--- config.mk ---
export PLATFORM = asap7
export DESIGN_NAME = my_seq_gen_flat
export DESIGN_NICKNAME = d
export VERILOG_FILES = /design/src/rtl/my_seq_pkg.sv /design/src/rtl/my_seq_gen_if.sv /design/src/rtl/my_seq_cnt.sv /design/src/rtl/my_seq_gen.sv /design/src/flat_wrapper.sv
export SDC_FILE = /design/constraint.sdc
export NUM_CORES = 1
export LEC_CHECK = 0
export BUFFER_PORTS_ARGS = -buffer_cell BUFx2_ASAP7_75t_R
export CORE_UTILIZATION = 53
export CORNER = BC
export CTS_BUF_LIST = BUFx4_ASAP7_75t_R
export DETAILED_ROUTE_END_ITERATION = 6
export PLACE_DENSITY_LB_ADDON = 0.1
export SLEW_MARGIN = 20
export SYNTH_ARGS = -nofsm -noshare
export SYNTH_HDL_FRONTEND = slang
export SYNTH_SLANG_ARGS = --single-unit
--- constraint.sdc ---
# times in ps, capacitances in fF
create_clock -name clock -period 260 [get_ports clock]
set_input_delay 52 -clock clock [delete_from_list [all_inputs] [get_ports clock]]
set_output_delay 52 -clock clock [all_outputs]
set_load 2 [all_outputs]
--- src/rtl/my_seq_pkg.sv ---
// ---------------------------------------------------------------------------
// my_seq_pkg
// Shared definitions for the serial pattern sequence generator:
//   - seq_state_e : burst controller states
//   - REP_W       : width of the frame (repeat) counter
//   - GAP_W       : width of the inter-frame gap counter (GAP_CYCLES <= 15)
// ---------------------------------------------------------------------------
package my_seq_pkg;

    localparam int REP_W = 4;
    localparam int GAP_W = 4;

    typedef enum logic [1:0] {
        IDLE  = 2'd0,
        SHIFT = 2'd1,
        GAP   = 2'd2,
        FIN   = 2'd3
    } seq_state_e;

endpackage

--- src/rtl/my_seq_gen_if.sv ---
// ---------------------------------------------------------------------------
// my_seq_gen_if
// Request/stream bundle of the sequence generator.
//   Requester -> generator : start, pattern, len, repeat_cnt, halt
//   Generator -> requester : out, valid, frame_start, busy, done, aborted
// The repeat count is carried as repeat_cnt because "repeat" is a reserved
// word in SystemVerilog.
// Modports: master (requester side), slave (generator side).
// ---------------------------------------------------------------------------
interface my_seq_gen_if #(
    parameter int PAT_W = 8
);
    import my_seq_pkg::*;

    localparam int LEN_W = $clog2(PAT_W);

    logic             start;
    logic [PAT_W-1:0] pattern;
    logic [LEN_W-1:0] len;
    logic [REP_W-1:0] repeat_cnt;
    logic             halt;
    logic             out;
    logic             valid;
    logic             frame_start;
    logic             busy;
    logic             done;
    logic             aborted;

    modport master (
        output start, pattern, len, repeat_cnt, halt,
        input  out, valid, frame_start, busy, done, aborted
    );

    modport slave (
        input  start, pattern, len, repeat_cnt, halt,
        output out, valid, frame_start, busy, done, aborted
    );

endinterface

--- src/rtl/my_seq_cnt.sv ---
// ---------------------------------------------------------------------------
// my_seq_cnt
// Loadable down-counter with zero flag. Load has priority over decrement and
// the count saturates at zero, so it can never wrap.
//   clock    : rising-edge clock
//   reset    : asynchronous active-low reset (count -> 0)
//   load     : load load_val this cycle
//   load_val : value to load
//   dec      : decrement by one (ignored when already zero)
//   count    : current count
//   zero     : count == 0
// ---------------------------------------------------------------------------
module my_seq_cnt #(
    parameter int W = 4
) (
    input  logic         clock,
    input  logic         reset,
    input  logic         load,
    input  logic [W-1:0] load_val,
    input  logic         dec,
    output logic [W-1:0] count,
    output logic         zero
);

    always_ff @(posedge clock or negedge reset) begin
        if (!reset) begin
            count <= '0;
        end else if (load) begin
            count <= load_val;
        end else if (dec && (count != '0)) begin
            count <= count - W'(1);
        end
    end

    assign zero = (count == '0);

endmodule

--- src/rtl/my_seq_gen.sv ---
// ---------------------------------------------------------------------------
// my_seq_gen
// Serial pattern generator. On start (sampled in IDLE) it latches pattern,
// len and repeat_cnt, then sends repeat_cnt+1 frames of len+1 bits each,
// MSB of the active field first, separated by GAP_CYCLES idle cycles.
// All outputs are registered; the first bit appears the cycle after start.
//   clock : rising-edge clock
//   reset : asynchronous active-low reset
//   bus   : my_seq_gen_if.slave (start/pattern/len/repeat_cnt/halt in,
//           out/valid/frame_start/busy/done/aborted out)
// Parameters: PAT_W (>= 2, must match the interface), GAP_CYCLES (1..15).
// ---------------------------------------------------------------------------
module my_seq_gen
    import my_seq_pkg::*;
#(
    parameter int PAT_W      = 8,
    parameter int GAP_CYCLES = 2
) (
    input logic         clock,
    input logic         reset,
    my_seq_gen_if.slave bus
);

    localparam int LEN_W = $clog2(PAT_W);
    localparam logic [GAP_W-1:0] GAP_LOAD = GAP_W'(GAP_CYCLES - 1);

    seq_state_e       state_q, state_d;
    logic [PAT_W-1:0] pat_q;
    logic [LEN_W-1:0] len_q;
    logic             latch;

    logic out_q, valid_q, fs_q, busy_q, done_q, abort_q;
    logic out_d, valid_d, fs_d, busy_d, done_d, abort_d;

    // Bit counter holds the pattern index of the bit currently on out,
    // counting from len down to 0, so its zero flag marks the last bit.
    logic             b_load, b_dec, b_zero;
    logic [LEN_W-1:0] b_load_val, b_cnt;
    logic             g_load, g_dec, g_zero;
    logic [GAP_W-1:0] g_cnt;
    logic             f_load, f_dec, f_zero;
    logic [REP_W-1:0] f_cnt;

    my_seq_cnt #(.W(LEN_W)) u_bit_cnt (
        .clock    (clock),
        .reset    (reset),
        .load     (b_load),
        .load_val (b_load_val),
        .dec      (b_dec),
        .count    (b_cnt),
        .zero     (b_zero)
    );

    my_seq_cnt #(.W(GAP_W)) u_gap_cnt (
        .clock    (clock),
        .reset    (reset),
        .load     (g_load),
        .load_val (GAP_LOAD),
        .dec      (g_dec),
        .count    (g_cnt),
        .zero     (g_zero)
    );

    my_seq_cnt #(.W(REP_W)) u_frame_cnt (
        .clock    (clock),
        .reset    (reset),
        .load     (f_load),
        .load_val (bus.repeat_cnt),
        .dec      (f_dec),
        .count    (f_cnt),
        .zero     (f_zero)
    );

    // Gap and frame counts are only consumed through their zero flags.
    logic unused_cnt_bits;
    assign unused_cnt_bits = ^{g_cnt, f_cnt};

    // Next state and next registered outputs. Output registers take the
    // value for the cycle that follows the edge, hence the look-ahead on
    // pattern bits (b_cnt - 1, or the top of the field on a frame start).
    always_comb begin
        state_d    = state_q;
        latch      = 1'b0;
        out_d      = 1'b0;
        valid_d    = 1'b0;
        fs_d       = 1'b0;
        busy_d     = 1'b0;
        done_d     = 1'b0;
        abort_d    = 1'b0;
        b_load     = 1'b0;
        b_load_val = len_q;
        b_dec      = 1'b0;
        g_load     = 1'b0;
        g_dec      = 1'b0;
        f_load     = 1'b0;
        f_dec      = 1'b0;

        case (state_q)
            IDLE: begin
                // halt outranks start here: nothing launches.
                if (bus.start && !bus.halt) begin
                    state_d    = SHIFT;
                    latch      = 1'b1;
                    b_load     = 1'b1;
                    b_load_val = bus.len;
                    f_load     = 1'b1;
                    out_d      = bus.pattern[bus.len];
                    valid_d    = 1'b1;
                    fs_d       = 1'b1;
                    busy_d     = 1'b1;
                end
            end
            SHIFT: begin
                if (bus.halt) begin
                    state_d = IDLE;
                    abort_d = 1'b1;
                end else if (!b_zero) begin
                    b_dec   = 1'b1;
                    out_d   = pat_q[b_cnt - LEN_W'(1)];
                    valid_d = 1'b1;
                    busy_d  = 1'b1;
                end else if (!f_zero) begin
                    state_d = GAP;
                    g_load  = 1'b1;
                    busy_d  = 1'b1;
                end else begin
                    state_d = FIN;
                    done_d  = 1'b1;
                    busy_d  = 1'b1;
                end
            end
            GAP: begin
                if (bus.halt) begin
                    state_d = IDLE;
                    abort_d = 1'b1;
                end else if (g_zero) begin
                    state_d = SHIFT;
                    b_load  = 1'b1;
                    f_dec   = 1'b1;
                    out_d   = pat_q[len_q];
                    valid_d = 1'b1;
                    fs_d    = 1'b1;
                    busy_d  = 1'b1;
                end else begin
                    g_dec  = 1'b1;
                    busy_d = 1'b1;
                end
            end
            FIN: begin
                state_d = IDLE;
                abort_d = bus.halt;
            end
            default: begin
                state_d = IDLE;
            end
        endcase
    end

    always_ff @(posedge clock or negedge reset) begin
        if (!reset) begin
            state_q <= IDLE;
            pat_q   <= '0;
            len_q   <= '0;
            out_q   <= 1'b0;
            valid_q <= 1'b0;
            fs_q    <= 1'b0;
            busy_q  <= 1'b0;
            done_q  <= 1'b0;
            abort_q <= 1'b0;
        end else begin
            state_q <= state_d;
            if (latch) begin
                pat_q <= bus.pattern;
                len_q <= bus.len;
            end
            out_q   <= out_d;
            valid_q <= valid_d;
            fs_q    <= fs_d;
            busy_q  <= busy_d;
            done_q  <= done_d;
            abort_q <= abort_d;
        end
    end

    assign bus.out         = out_q;
    assign bus.valid       = valid_q;
    assign bus.frame_start = fs_q;
    assign bus.busy        = busy_q;
    assign bus.done        = done_q;
    assign bus.aborted     = abort_q;

endmodule

--- src/flat_wrapper.sv ---
// flat-port wrapper written by rule: the top's interface ports become plain ports
module my_seq_gen_flat import my_seq_pkg::*;
#(
    parameter int PAT_W      = 8,
    parameter int GAP_CYCLES = 2
)
  (clock, reset, bus_start, bus_pattern, bus_len, bus_repeat_cnt, bus_halt, bus_out, bus_valid, bus_frame_start, bus_busy, bus_done, bus_aborted);
  my_seq_gen_if #(.PAT_W(PAT_W)) bus_i ();
  input logic clock;
  input logic reset;
  input wire logic [$bits(bus_i.start)-1:0] bus_start;
  input wire logic [$bits(bus_i.pattern)-1:0] bus_pattern;
  input wire logic [$bits(bus_i.len)-1:0] bus_len;
  input wire logic [$bits(bus_i.repeat_cnt)-1:0] bus_repeat_cnt;
  input wire logic [$bits(bus_i.halt)-1:0] bus_halt;
  output wire logic [$bits(bus_i.out)-1:0] bus_out;
  output wire logic [$bits(bus_i.valid)-1:0] bus_valid;
  output wire logic [$bits(bus_i.frame_start)-1:0] bus_frame_start;
  output wire logic [$bits(bus_i.busy)-1:0] bus_busy;
  output wire logic [$bits(bus_i.done)-1:0] bus_done;
  output wire logic [$bits(bus_i.aborted)-1:0] bus_aborted;
  assign bus_i.start = bus_start;
  assign bus_i.pattern = bus_pattern;
  assign bus_i.len = bus_len;
  assign bus_i.repeat_cnt = bus_repeat_cnt;
  assign bus_i.halt = bus_halt;
  assign bus_out = bus_i.out;
  assign bus_valid = bus_i.valid;
  assign bus_frame_start = bus_i.frame_start;
  assign bus_busy = bus_i.busy;
  assign bus_done = bus_i.done;
  assign bus_aborted = bus_i.aborted;
  my_seq_gen #(.PAT_W(PAT_W), .GAP_CYCLES(GAP_CYCLES)) u_core (.clock(clock), .reset(reset), .bus(bus_i));
endmodule
==> summary.md, run 1 <==
| Metric | Value |
|---|---|
| Highest clock rate | 5040 MHz |
| Via count | around 1800 |
| Setup TNS | 0 ps |
| Worst-path cell chain | INVx1 > AND5x2 > AND3x1 > XNOR2x1 > AO21x2 |
| DRC viols | 0 |
| Post-route setup slack | between 60 and 70 ps |
| Global-route usage over all layers | 7.49% |
| Worst R2R Setup Slack | 62 ps |
| Fraction of layout cells with a size suffix above 1 | 33.3% |
| Min Tclk post-route | 198 ps |
| LEAKAGE | approximately 14 nW |
| Placed Area | 29.6 um2 |
| DP HPWL | 358 um |
| Syn Std Cell Area | 25.6 um2 |
| Ant. Diodes | 0 |
| Final setup violation count | 0 |
| Core Box Area | 46.7 um2 |
| Critical path type | reg -> reg |
| Most common cell in the netlist | DFFASRHQNx1 |
| Vias in the first global route | 1709 |
| WP buf/inv | 1 |
| Startpoint Class | register |
| Synth top area cells | DFFASRHQNx1 44%, AO21x1 6.8%, AND2x2 5.1%, NAND2x1 4.8%, AND3x1 4.1% |
| Critical path's slowest cell | DFFASRHQNx1 |
| CP Data Arrival Time | 226 ps |
| Number of antenna-violating nets in the routed design | 0 |
| Synth cell types | 33 |
| Largest net degree at the start of global routing | 31 |
| Hold Fails Final Rpt | 0 |
| Crit path required time | around 290 ps |
| Largest area contributor in the netlist | DFFASRHQNx1 |
| Layout fillers | around 280 |
| Final core utilization | 64.9% |
| Min Hold Slack | around 23 ps |
| Synth Area per Inst | 0.139 um2 |
| Yosys Warn Count | 1 |
| P&R area growth vs syn | 18.3% |
| Status | finished clean |
| GP Congestion | 0.519 |
| Clock skew | ~2.3 ps |
| Maximum vdd ir drop | 4.95 mV |
| Max cap viols | 0 |
| Root buf cell | BUFx4 |
| Skew-Pair Late Insertion Delay | 40 ps |
| Clock transition at path regs | ~15 ps |
| Period utilization | 76.3% |
| R2r worst-path depth | 5 |
| Async set-reset flop share out of synthesis | 100% |
| Initial DRC Count | 20 |
| Clk sink count | 30 |
| Num CTS Buffers | 5 |
| R2R Path End | u_core.u_frame_cnt.count[1] |
| Hold buffers post-CTS | 0 |
| PortBufs | 24 |
| Routed M2 length | roughly 170 um |
| CP delay by family, top | simple AND/OR/NAND/NOR gates |
| Die Span Y | just under 9 um |
| First-pass GRT wire length | 756 um |
| WL final | 458 um |
| WL M4 | around 40 um |
| Drt via density | 6.25 |
| Worst-margin pin slew | 98.6 ps |
| Postcts setup bufs | 0 |
| M3 wire len | about 220 um |
| Delay of the slowest critical-path stage | 57 ps |
| Gate Count Post-Synth | 184 |
| DR WL/cell | 1.58 um |
| Starting density of the core | between 50 and 60% |
| Deepest clock path buffer count | 2 |
| Synth top cells by count | 30 x DFFASRHQNx1, 24 x INVx1, 20 x AO21x1 |
| Dominant synthesized flop cell | DFFASRHQNx1 |
| Post-synth top area share | 44.4% |
| Worst r2r src | u_core.state_q[1] |
| Post-route insts no fill | 290 |
| Min-Delay Path Class | in -> reg |
| H-tree depth | 2 |
| Post-Layout Inst Area | 30.3 um2 |
| Overall power | 0.882 mW |
| Register area share after synthesis | 44.4% |
| Cell Pwr Density | 29100 nW/um2 |
| CTS tree | done |
| Pre-antenna DRT Iters | 4 |
| Die outline width | ~9.0 um |
| RSZ-0062 raised after global routing | false |
| Die ar. | 80.1 um2 |
| Yosys reg bits | 30 |
| Post-CTS Resized | 0 |
| Hold path cells | 2 |
| Area of the multi-input gates | 12.3 um2 |
| Placed Cells incl. Taps | 282 |
| CP endpoint kind | register |
| Grt ovf | 0 |
| Row Count | 25 |
| Final #Nets | 258 |
| Worst slack, placed | between 50 and 60 ps |
| Hold EP | u_core.u_frame_cnt.count[0] |
| Ports | 25 |
| Rel. slew slack | 69.2% |
| Max-slew violations | 0 |
| Crit Path Max Fanout | 8 |
| Sequential cell area | 11.4 um2 |
| Hold Crit Start | bus_repeat_cnt[0] |
-- where the power goes --
group          switching [mW]  internal, mW
combinational           0.186         0.223
clock                  0.0595        0.0574
sequential             0.0854         0.271
total                   0.331         0.551
-- worst reg2reg max path: stages, from the launching register on --
cell and delay (ps):
DFFASRHQNx1 57, INVx1 23, AND5x2 42, AND3x1 29, XNOR2x1 17, AO21x2 17
-- layer usage --
metal	share of wire, %	global-route usage (%)
M7	0	0
M6	0	0
M5	4.1	3.08
M4	8.7	2.68
M3	49	14.6
M2	38	16.3
-- layout by cell type (no fill, tap or decap) --
cell,instances
AO221x2,1
NOR2x2,1
AOI211x1,4
BUFx4,6
INVx2,2
DFFASRHQNx1,30
AND4x1,2
OR2x2,4
AO21x2,3
INVx3,2
AO221x1,1
NAND2x1,14
AND4x2,1
XNOR2x1,2
OR4x1,2
BUFx3,2
XOR2x2,1
OA211x2,7
BUFx2,24
NOR2x1,8
OR3x1,7
AND5x2,1
TIEHIx1,30
OA22x2,1
AND3x1,12
AOI21x1,2
AO21x1,20
INVx1,24
AND3x4,1
OA21x2,7
XNOR2x2,1
AND2x2,15
OAI21x1,2
-- final cells by class --
class / instances / share of cell area (%)
tie cells: 30 / 4.33
well taps: 50 / 4.81
inverters: 26 / 3.95
multi-input cells: 120 / 40.6
clock buffers: 6 / 2.02
repair buffers: 26 / 6.36
clock inverters: 2 / 0.385
flip-flops and latches: 30 / 37.6
-- state kept, by name (all words and copies together), names as in the netlist --
name,count
u_core.bus.aborted,1
u_core.bus.busy,1
u_core.bus.done,1
u_core.bus.frame_start,1
u_core.bus.out,1
u_core.bus.valid,1
u_core.len_q,3
u_core.pat_q,8
u_core.state_q,2
u_core.u_bit_cnt.count,3
u_core.u_frame_cnt.count,4
u_core.u_gap_cnt.count,4
-- worst max-delay path by stage --
stage	depth (start not counted)	start	endpoint	slack [ps]
after global routing	5	u_core.state_q[1]	u_core.u_frame_cnt.count[1]	60
after global placement	7	bus_halt	u_core.u_bit_cnt.count[2]	56
after CTS	5	u_core.state_q[1]	u_core.u_frame_cnt.count[1]	65
after detailed placement	7	bus_halt	u_core.u_bit_cnt.count[2]	54
final	5	u_core.state_q[1]	u_core.u_frame_cnt.count[1]	62
after floorplan	5	u_core.u_gap_cnt.count[1]	u_core.u_frame_cnt.count[1]	76
-- kinds of logic after synthesis --
| group | synth area share, % |
|---|---|
| simple gates | 25.1 |
| compound gates | 20.3 |
| xor+xnor | 2.62 |
| buf+inv | 7.40 |
| flops | 44.4 |
| other cells | 0.171 |
Note: power is estimated with default switching activity, not from simulation.
==> inputs of run 2 (changes only) <==
Clock period 260 ps to 200 ps, I/O delays scaled along.
==> run 2 against run 1 <==
Clock skew up 0.25 ps; via count down 2.8%; clock power up 25%; largest cell class unchanged; worst setup slack worse by 55 ps; largest power group unchanged; design area up 2.2%; core utilization up 1.4 points; register-to-register slack worse by 55 ps; first-iteration DRC count up 30%.
==> summary.md, run 2 (synthesis results as in run 1) <==
| Metric | Value |
|---|---|
| Status | finished clean |
| R2r worst-path depth | 5 (unchanged) |
| Rel. slew slack | 69.4% (+0.22 points) |
| Cell Pwr Density | 37600 nW/um2 (+29%) |
| Largest regs | u_core.pat_q: 8 flops, u_core.u_frame_cnt.count: 4 flops, u_core.u_gap_cnt.count: 4 flops |
| WP depth | 5 (unchanged) |
| Min-Delay Path Class | in -> reg |
| Largest register FFs | 8 (unchanged) |
| Number of antenna-violating nets in the routed design | 0 (unchanged) |
| Layout fillers | 251 (-9.7%) |
| GP Congestion | 0.516 (-0.67%) |
| DRC viols | 0 (unchanged) |
| Hold Fails Final Rpt | 0 (unchanged) |
| Clock skew | 2.54 ps (+0.249 ps) |
| Drt via density | 5.91 (-5.4%) |
| Post-route setup slack | 6.90 ps (-54.8 ps) |
| Largest Register | u_core.pat_q |
| Sequential cell area | 11.4 um2 (unchanged) |
| Final #Nets | 266 (+3.1%) |
| Grt ovf | 0 (unchanged) |
| Die outline width | 8.95 um (unchanged) |
| RSZ-0062 raised after global routing | false |
| Ant. Diodes | 0 (unchanged) |
| Placed Area | 30.3 um2 (+2.4%) |
| Overall power | 1.16 mW (+32%) |
| Max-slew violations | 0 (unchanged) |
| Critical path type | reg -> reg |
| Num CTS Buffers | 5 (unchanged) |
| Crit Path Max Fanout | 8 (unchanged) |
| DR WL/cell | 1.51 um (-4.4%) |
| Postcts setup bufs | 0 (unchanged) |
| Hold buffers post-CTS | 0 (unchanged) |
| Period utilization | 96.6% (+20 points) |
| PortBufs | 24 (unchanged) |
| CP delay by family, top | simple AND/OR/NAND/NOR gates |
| H-tree depth | 2 (unchanged) |
| Die ar. | 80.1 um2 (unchanged) |
| Final setup violation count | 0 (unchanged) |
| Worst slack, placed | 10.1 ps (-43.7 ps) |
| CP Data Arrival Time | 221 ps (-5 ps) |
| Startpoint Class | register |
| Global-route usage over all layers | 7.70% (+0.21 points) |
| Clock transition at path regs | 15 ps (about the same) |
| CTS tree | done |
| Critical path's slowest cell | DFFASRHQNx1 |
| Row Count | 25 (unchanged) |
| Area of the multi-input gates | 12.3 um2 (unchanged) |
| Deepest clock path buffer count | 2 (unchanged) |
| Pre-antenna DRT Iters | 3 (-1) |
| LEAKAGE | 15.2 nW (+5.8%) |
| P&R area growth vs syn | 20.9% |
| Die Span Y | 8.95 um (unchanged) |
| Vias in the first global route | 1725 (+0.94%) |
| Most frequent cells in the layout | 30 x DFFASRHQNx1, 30 x TIEHIx1, 24 x INVx1, 24 x BUFx2, 20 x AO21x1 |
| Initial DRC Count | 26 (+30%) |
| Min Hold Slack | 11.3 ps (-12.1 ps) |
| Setup TNS | 0 ps (unchanged) |
| Hold path cells | 2 (unchanged) |
| Min Tclk post-route | 193 ps (-5.16 ps) |
| Final core utilization | 66.3% (+1.4 points) |
| Starting density of the core | 54.9% (unchanged) |
| Crit path required time | 228 ps (-60 ps) |
| Via count | 1762 (-2.8%) |
| Placed Cells incl. Taps | 290 (+2.8%) |
| Ports | 25 (unchanged) |
| Fraction of layout cells with a size suffix above 1 | 35.5% (+2.2 points) |
| Root buf cell | BUFx4 |
| Core Box Area | 46.7 um2 (unchanged) |
| Worst-margin pin slew | 97.9 ps (-0.703 ps) |
| Post-CTS Resized | 0 (unchanged) |
| First-pass GRT wire length | 763 um (+0.93%) |
| Worst-path cell chain | AND3x4 > AND5x2 > AND3x1 > XNOR2x1 > AO21x2 |
| Post-route insts no fill | 298 (+2.8%) |
| Highest clock rate | 5180 MHz (+2.7%) |
| Largest net degree at the start of global routing | 31 (unchanged) |
| Maximum vdd ir drop | 6.46 mV (+30%) |
| Post-Layout Inst Area | 31.0 um2 (+2.2%) |
| WP buf/inv | 0 (-1) |
| Delay of the slowest critical-path stage | 51 ps (-6 ps) |
| Clk sink count | 30 (unchanged) |
| Skew-Pair Late Insertion Delay | 40 ps (about the same) |
| DP HPWL | 364 um (+1.6%) |
| WL final | 450 um (-1.7%) |
| Max cap viols | 0 (unchanged) |
| CP endpoint kind | register |
==> run 2: cell types whose count changed in the layout (fill, tap and decap cells not counted) <==
cell	change
BUFx3	+8
INVx3	+1
BUFx4	-1
==> run 2: metal layers <==
metal	vias to the layer above	routed length [um]	global-route usage, %
M1	707	-	-
M2	963	166	15.9
M3	76	224	15.6
M4	16	43	3.52
M5	0	16	2.58
M6	0	0	0
M7	-	0	0
==> run 2: layout make-up <==
cell class / instances / area share [%]
Timing Repair Buffer: 34 / 8.48
Multi-Input combinational cell: 120 / 39.7
Sequential cell: 30 / 36.7
Clock buffer: 5 / 1.65
Tap cell: 50 / 4.71
Clock inverter: 3 / 0.612
Tie cell: 30 / 4.24
Inverter: 26 / 3.86
==> run 2: worst reg2reg max path, delay by kind of cell (launching register included) <==
kind | cells | stage delay, ps
xor+xnor | 1 | 16
flops | 1 | 51
simple gates | 3 | 96
compound gates | 1 | 17
==> run 2: path summary, 6_finish.rpt <==
| path | slack (ps) | to | from |
|---|---|---|---|
| worst min register to register | 49 | u_core.u_gap_cnt.count[3] | u_core.u_gap_cnt.count[3] |
| worst max-delay path | 7 | u_core.u_frame_cnt.count[1] | u_core.u_gap_cnt.count[0] |
| min in group asynchronous | 13 | u_core.state_q[1] | reset |
| worst min-delay path | 11 | u_core.u_frame_cnt.count[0] | bus_repeat_cnt[0] |
| worst max register to register | 7 | u_core.u_frame_cnt.count[1] | u_core.u_gap_cnt.count[0] |
| max in group asynchronous | 166 | u_core.pat_q[0] | reset |
==> run 2: power by group <==
group          internal (mW)  switching [mW]  leakage, nW  total [mW]
combinational          0.309           0.258         11.3       0.567
clock                 0.0654          0.0802        0.495       0.146
sequential             0.352          0.0998         3.37       0.452
==> inputs of run 3 (changes only) <==
Settings changed: CORE_MARGIN set to 1.5.
==> run 3 against run 2 <==
Hold slack got worse by 0.15 ps; register-to-register slack got worse by 3 ps; fmax fell by 1.3%; wire length rose by 8.7%; non-clock buffer count fell by 2; core utilization fell by 0.41 points; largest power group unchanged; critical endpoint unchanged.
==> summary.md, run 3 (synthesis results as in run 1) <==
| Metric | Value |
|---|---|
| H-tree depth | 2 (unchanged) |
| Worst slack, placed | 8.79 ps (-1.28 ps) |
| Largest net degree at the start of global routing | 31 (unchanged) |
| Delay of the slowest critical-path stage | 51 ps (about the same) |
| Number of antenna-violating nets in the routed design | 0 (unchanged) |
| Highest clock rate | 5110 MHz (-1.3%) |
| CP Data Arrival Time | 223 ps (+2 ps) |
| GP Congestion | 0.503 (-2.4%) |
| Critical path type | reg -> reg |
| Ant. Diodes | 0 (unchanged) |
| Post-CTS Resized | 0 (unchanged) |
| Hold Fails Final Rpt | 0 (unchanged) |
| DR WL/cell | 1.65 um (+9.4%) |
| Pre-antenna DRT Iters | 2 (-1) |
| Overall power | 1.16 mW (about the same) |
| Largest register FFs | 8 (unchanged) |
| Die Span Y | 9.95 um (+11%) |
| DRC viols | 0 (unchanged) |
| Critical path's slowest cell | DFFASRHQNx1 |
| Largest regs | u_core.pat_q: 8 flops, u_core.u_frame_cnt.count: 4 flops, u_core.u_gap_cnt.count: 4 flops |
| Min-Delay Path Class | in -> reg |
| Startpoint Class | register |
| Period utilization | 97.8% (+1.3 points) |
| Hold buffers post-CTS | 0 (unchanged) |
| Max-slew violations | 0 (unchanged) |
| Global-route usage over all layers | 6.34% (-1.4 points) |
| RSZ-0062 raised after global routing | false |
| Drt via density | 6.23 (+5.4%) |
| Largest Register | u_core.pat_q |
| Cell Pwr Density | 37900 nW/um2 (+0.64%) |
| WP buf/inv | 0 (unchanged) |
| Final setup violation count | 0 (unchanged) |
| Setup TNS | 0 ps (unchanged) |
| M3 wire len | 242 um (+8.0%) |
| Crit Path Max Fanout | 8 (unchanged) |
| Ports | 25 (unchanged) |
| Deepest clock path buffer count | 2 (unchanged) |
| Clk sink count | 30 (unchanged) |
| Die ar. | 99.0 um2 (+24%) |
| Routed M2 length | 176 um (+6.0%) |
| CP endpoint kind | register |
| Fraction of layout cells with a size suffix above 1 | 35.0% (-0.52 points) |
| Die outline width | 9.95 um (+11%) |
| Postcts setup bufs | 0 (unchanged) |
| Min Tclk post-route | 196 ps (+2.57 ps) |
| Core Box Area | 46.7 um2 (unchanged) |
| Worst-path cell chain | AND3x4 > AND5x2 > AND3x1 > XNOR2x1 > AO21x2 |
| Grt ovf | 0 (unchanged) |
| Final core utilization | 65.9% (-0.41 points) |
| Final #Nets | 264 (-0.75%) |
| Worst-margin pin slew | 94.7 ps (-3.22 ps) |
| Maximum vdd ir drop | 5.75 mV (-11%) |
| Clock skew | 1.94 ps (-0.598 ps) |
| LEAKAGE | 15.0 nW (-1.3%) |
| P&R area growth vs syn | 20.2% |
| WL M4 | 51 um (+19%) |
| Num CTS Buffers | 5 (unchanged) |
| WL final | 489 um (+8.7%) |
| Clock transition at path regs | 15 ps (about the same) |
| First-pass GRT wire length | 807 um (+5.8%) |
| Starting density of the core | 54.9% (unchanged) |
| Row Count | 25 (unchanged) |
| Min Hold Slack | 11.1 ps (-0.147 ps) |
| Crit path required time | 227 ps (about the same) |
| Most frequent cells in the layout | 30 x DFFASRHQNx1, 30 x TIEHIx1, 24 x INVx1, 24 x BUFx2, 20 x AO21x1 |
| Post-route setup slack | 4.33 ps (-2.57 ps) |
| CTS tree | done |
| Skew-Pair Late Insertion Delay | 40 ps (about the same) |
| Vias in the first global route | 1783 (+3.4%) |
| Rel. slew slack | 70.4% (+1.0 points) |
| Status | finished clean |
| Initial DRC Count | 37 (+42%) |
| Root buf cell | BUFx4 |
| Via count | 1845 (+4.7%) |
| Max cap viols | 0 (unchanged) |
| CP delay by family, top | simple AND/OR/NAND/NOR gates |
| PortBufs | 24 (unchanged) |
| DP HPWL | 386 um (+6.2%) |
[run 3: routing by layer]
metal / track usage, % / vias to the layer above / share of wire (%)
M1: - / 703 / -
M5: 2.26 / 0 / 3.7
M2: 13.6 / 1015 / 36
M7: 0 / - / 0
M3: 12.4 / 113 / 49
M4: 2.67 / 14 / 10
M6: 0 / 0 / 0
[run 3: cell type report]
cell class                 count  area [um2]
clock buffer                   5       0.510
clock inverter                 3       0.175
fill                         259        15.9
inverter                      26        1.20
multi-input combinational    120        12.3
sequential                    30        11.4
tap                           50        1.46
tie                           30        1.31
timing repair buffer          32        2.45
[run 3: power breakdown]
| part | internal (mW) | total [mW] | switching [mW] | leakage, nW |
|---|---|---|---|---|
| logic | 0.306 | 0.568 | 0.262 | 11.1 |
| registers | 0.352 | 0.451 | 0.0991 | 3.37 |
| clock network | 0.0645 | 0.145 | 0.0808 | 0.478 |
[run 3: final timing paths]
path / from / endpoint / slack [ps] / depth (start not counted)
max in group asynchronous: reset / u_core.pat_q[5] / 168 / 1
max: u_core.u_gap_cnt.count[0] / u_core.u_frame_cnt.count[1] / 4 / 5
min in group asynchronous: reset / u_core.bus.aborted / 14 / 1
min reg2reg: u_core.u_gap_cnt.count[3] / u_core.u_gap_cnt.count[3] / 48 / 1
min: bus_repeat_cnt[3] / u_core.u_frame_cnt.count[3] / 11 / 2
max reg2reg: u_core.u_gap_cnt.count[0] / u_core.u_frame_cnt.count[1] / 4 / 5
[run 3: worst register-to-register path, stage delays in order (launching register included)]
cell         delay (ps)
DFFASRHQNx1          51
AND3x4               27
AND5x2               43
AND3x1               28
XNOR2x1              17
AO21x2               18
[run 3: through the flow]
| step | instance area (um2) | cells |
|---|---|---|
| 2_1_floorplan | 26.9 | 213 |
| 3_3_place_gp | 30.1 | 288 |
| 3_5_place_dp | 30.1 | 288 |
| 4_1_cts | 30.8 | 296 |
| 5_1_grt | 30.8 | 296 |
| 6_report | 30.8 | 296 |
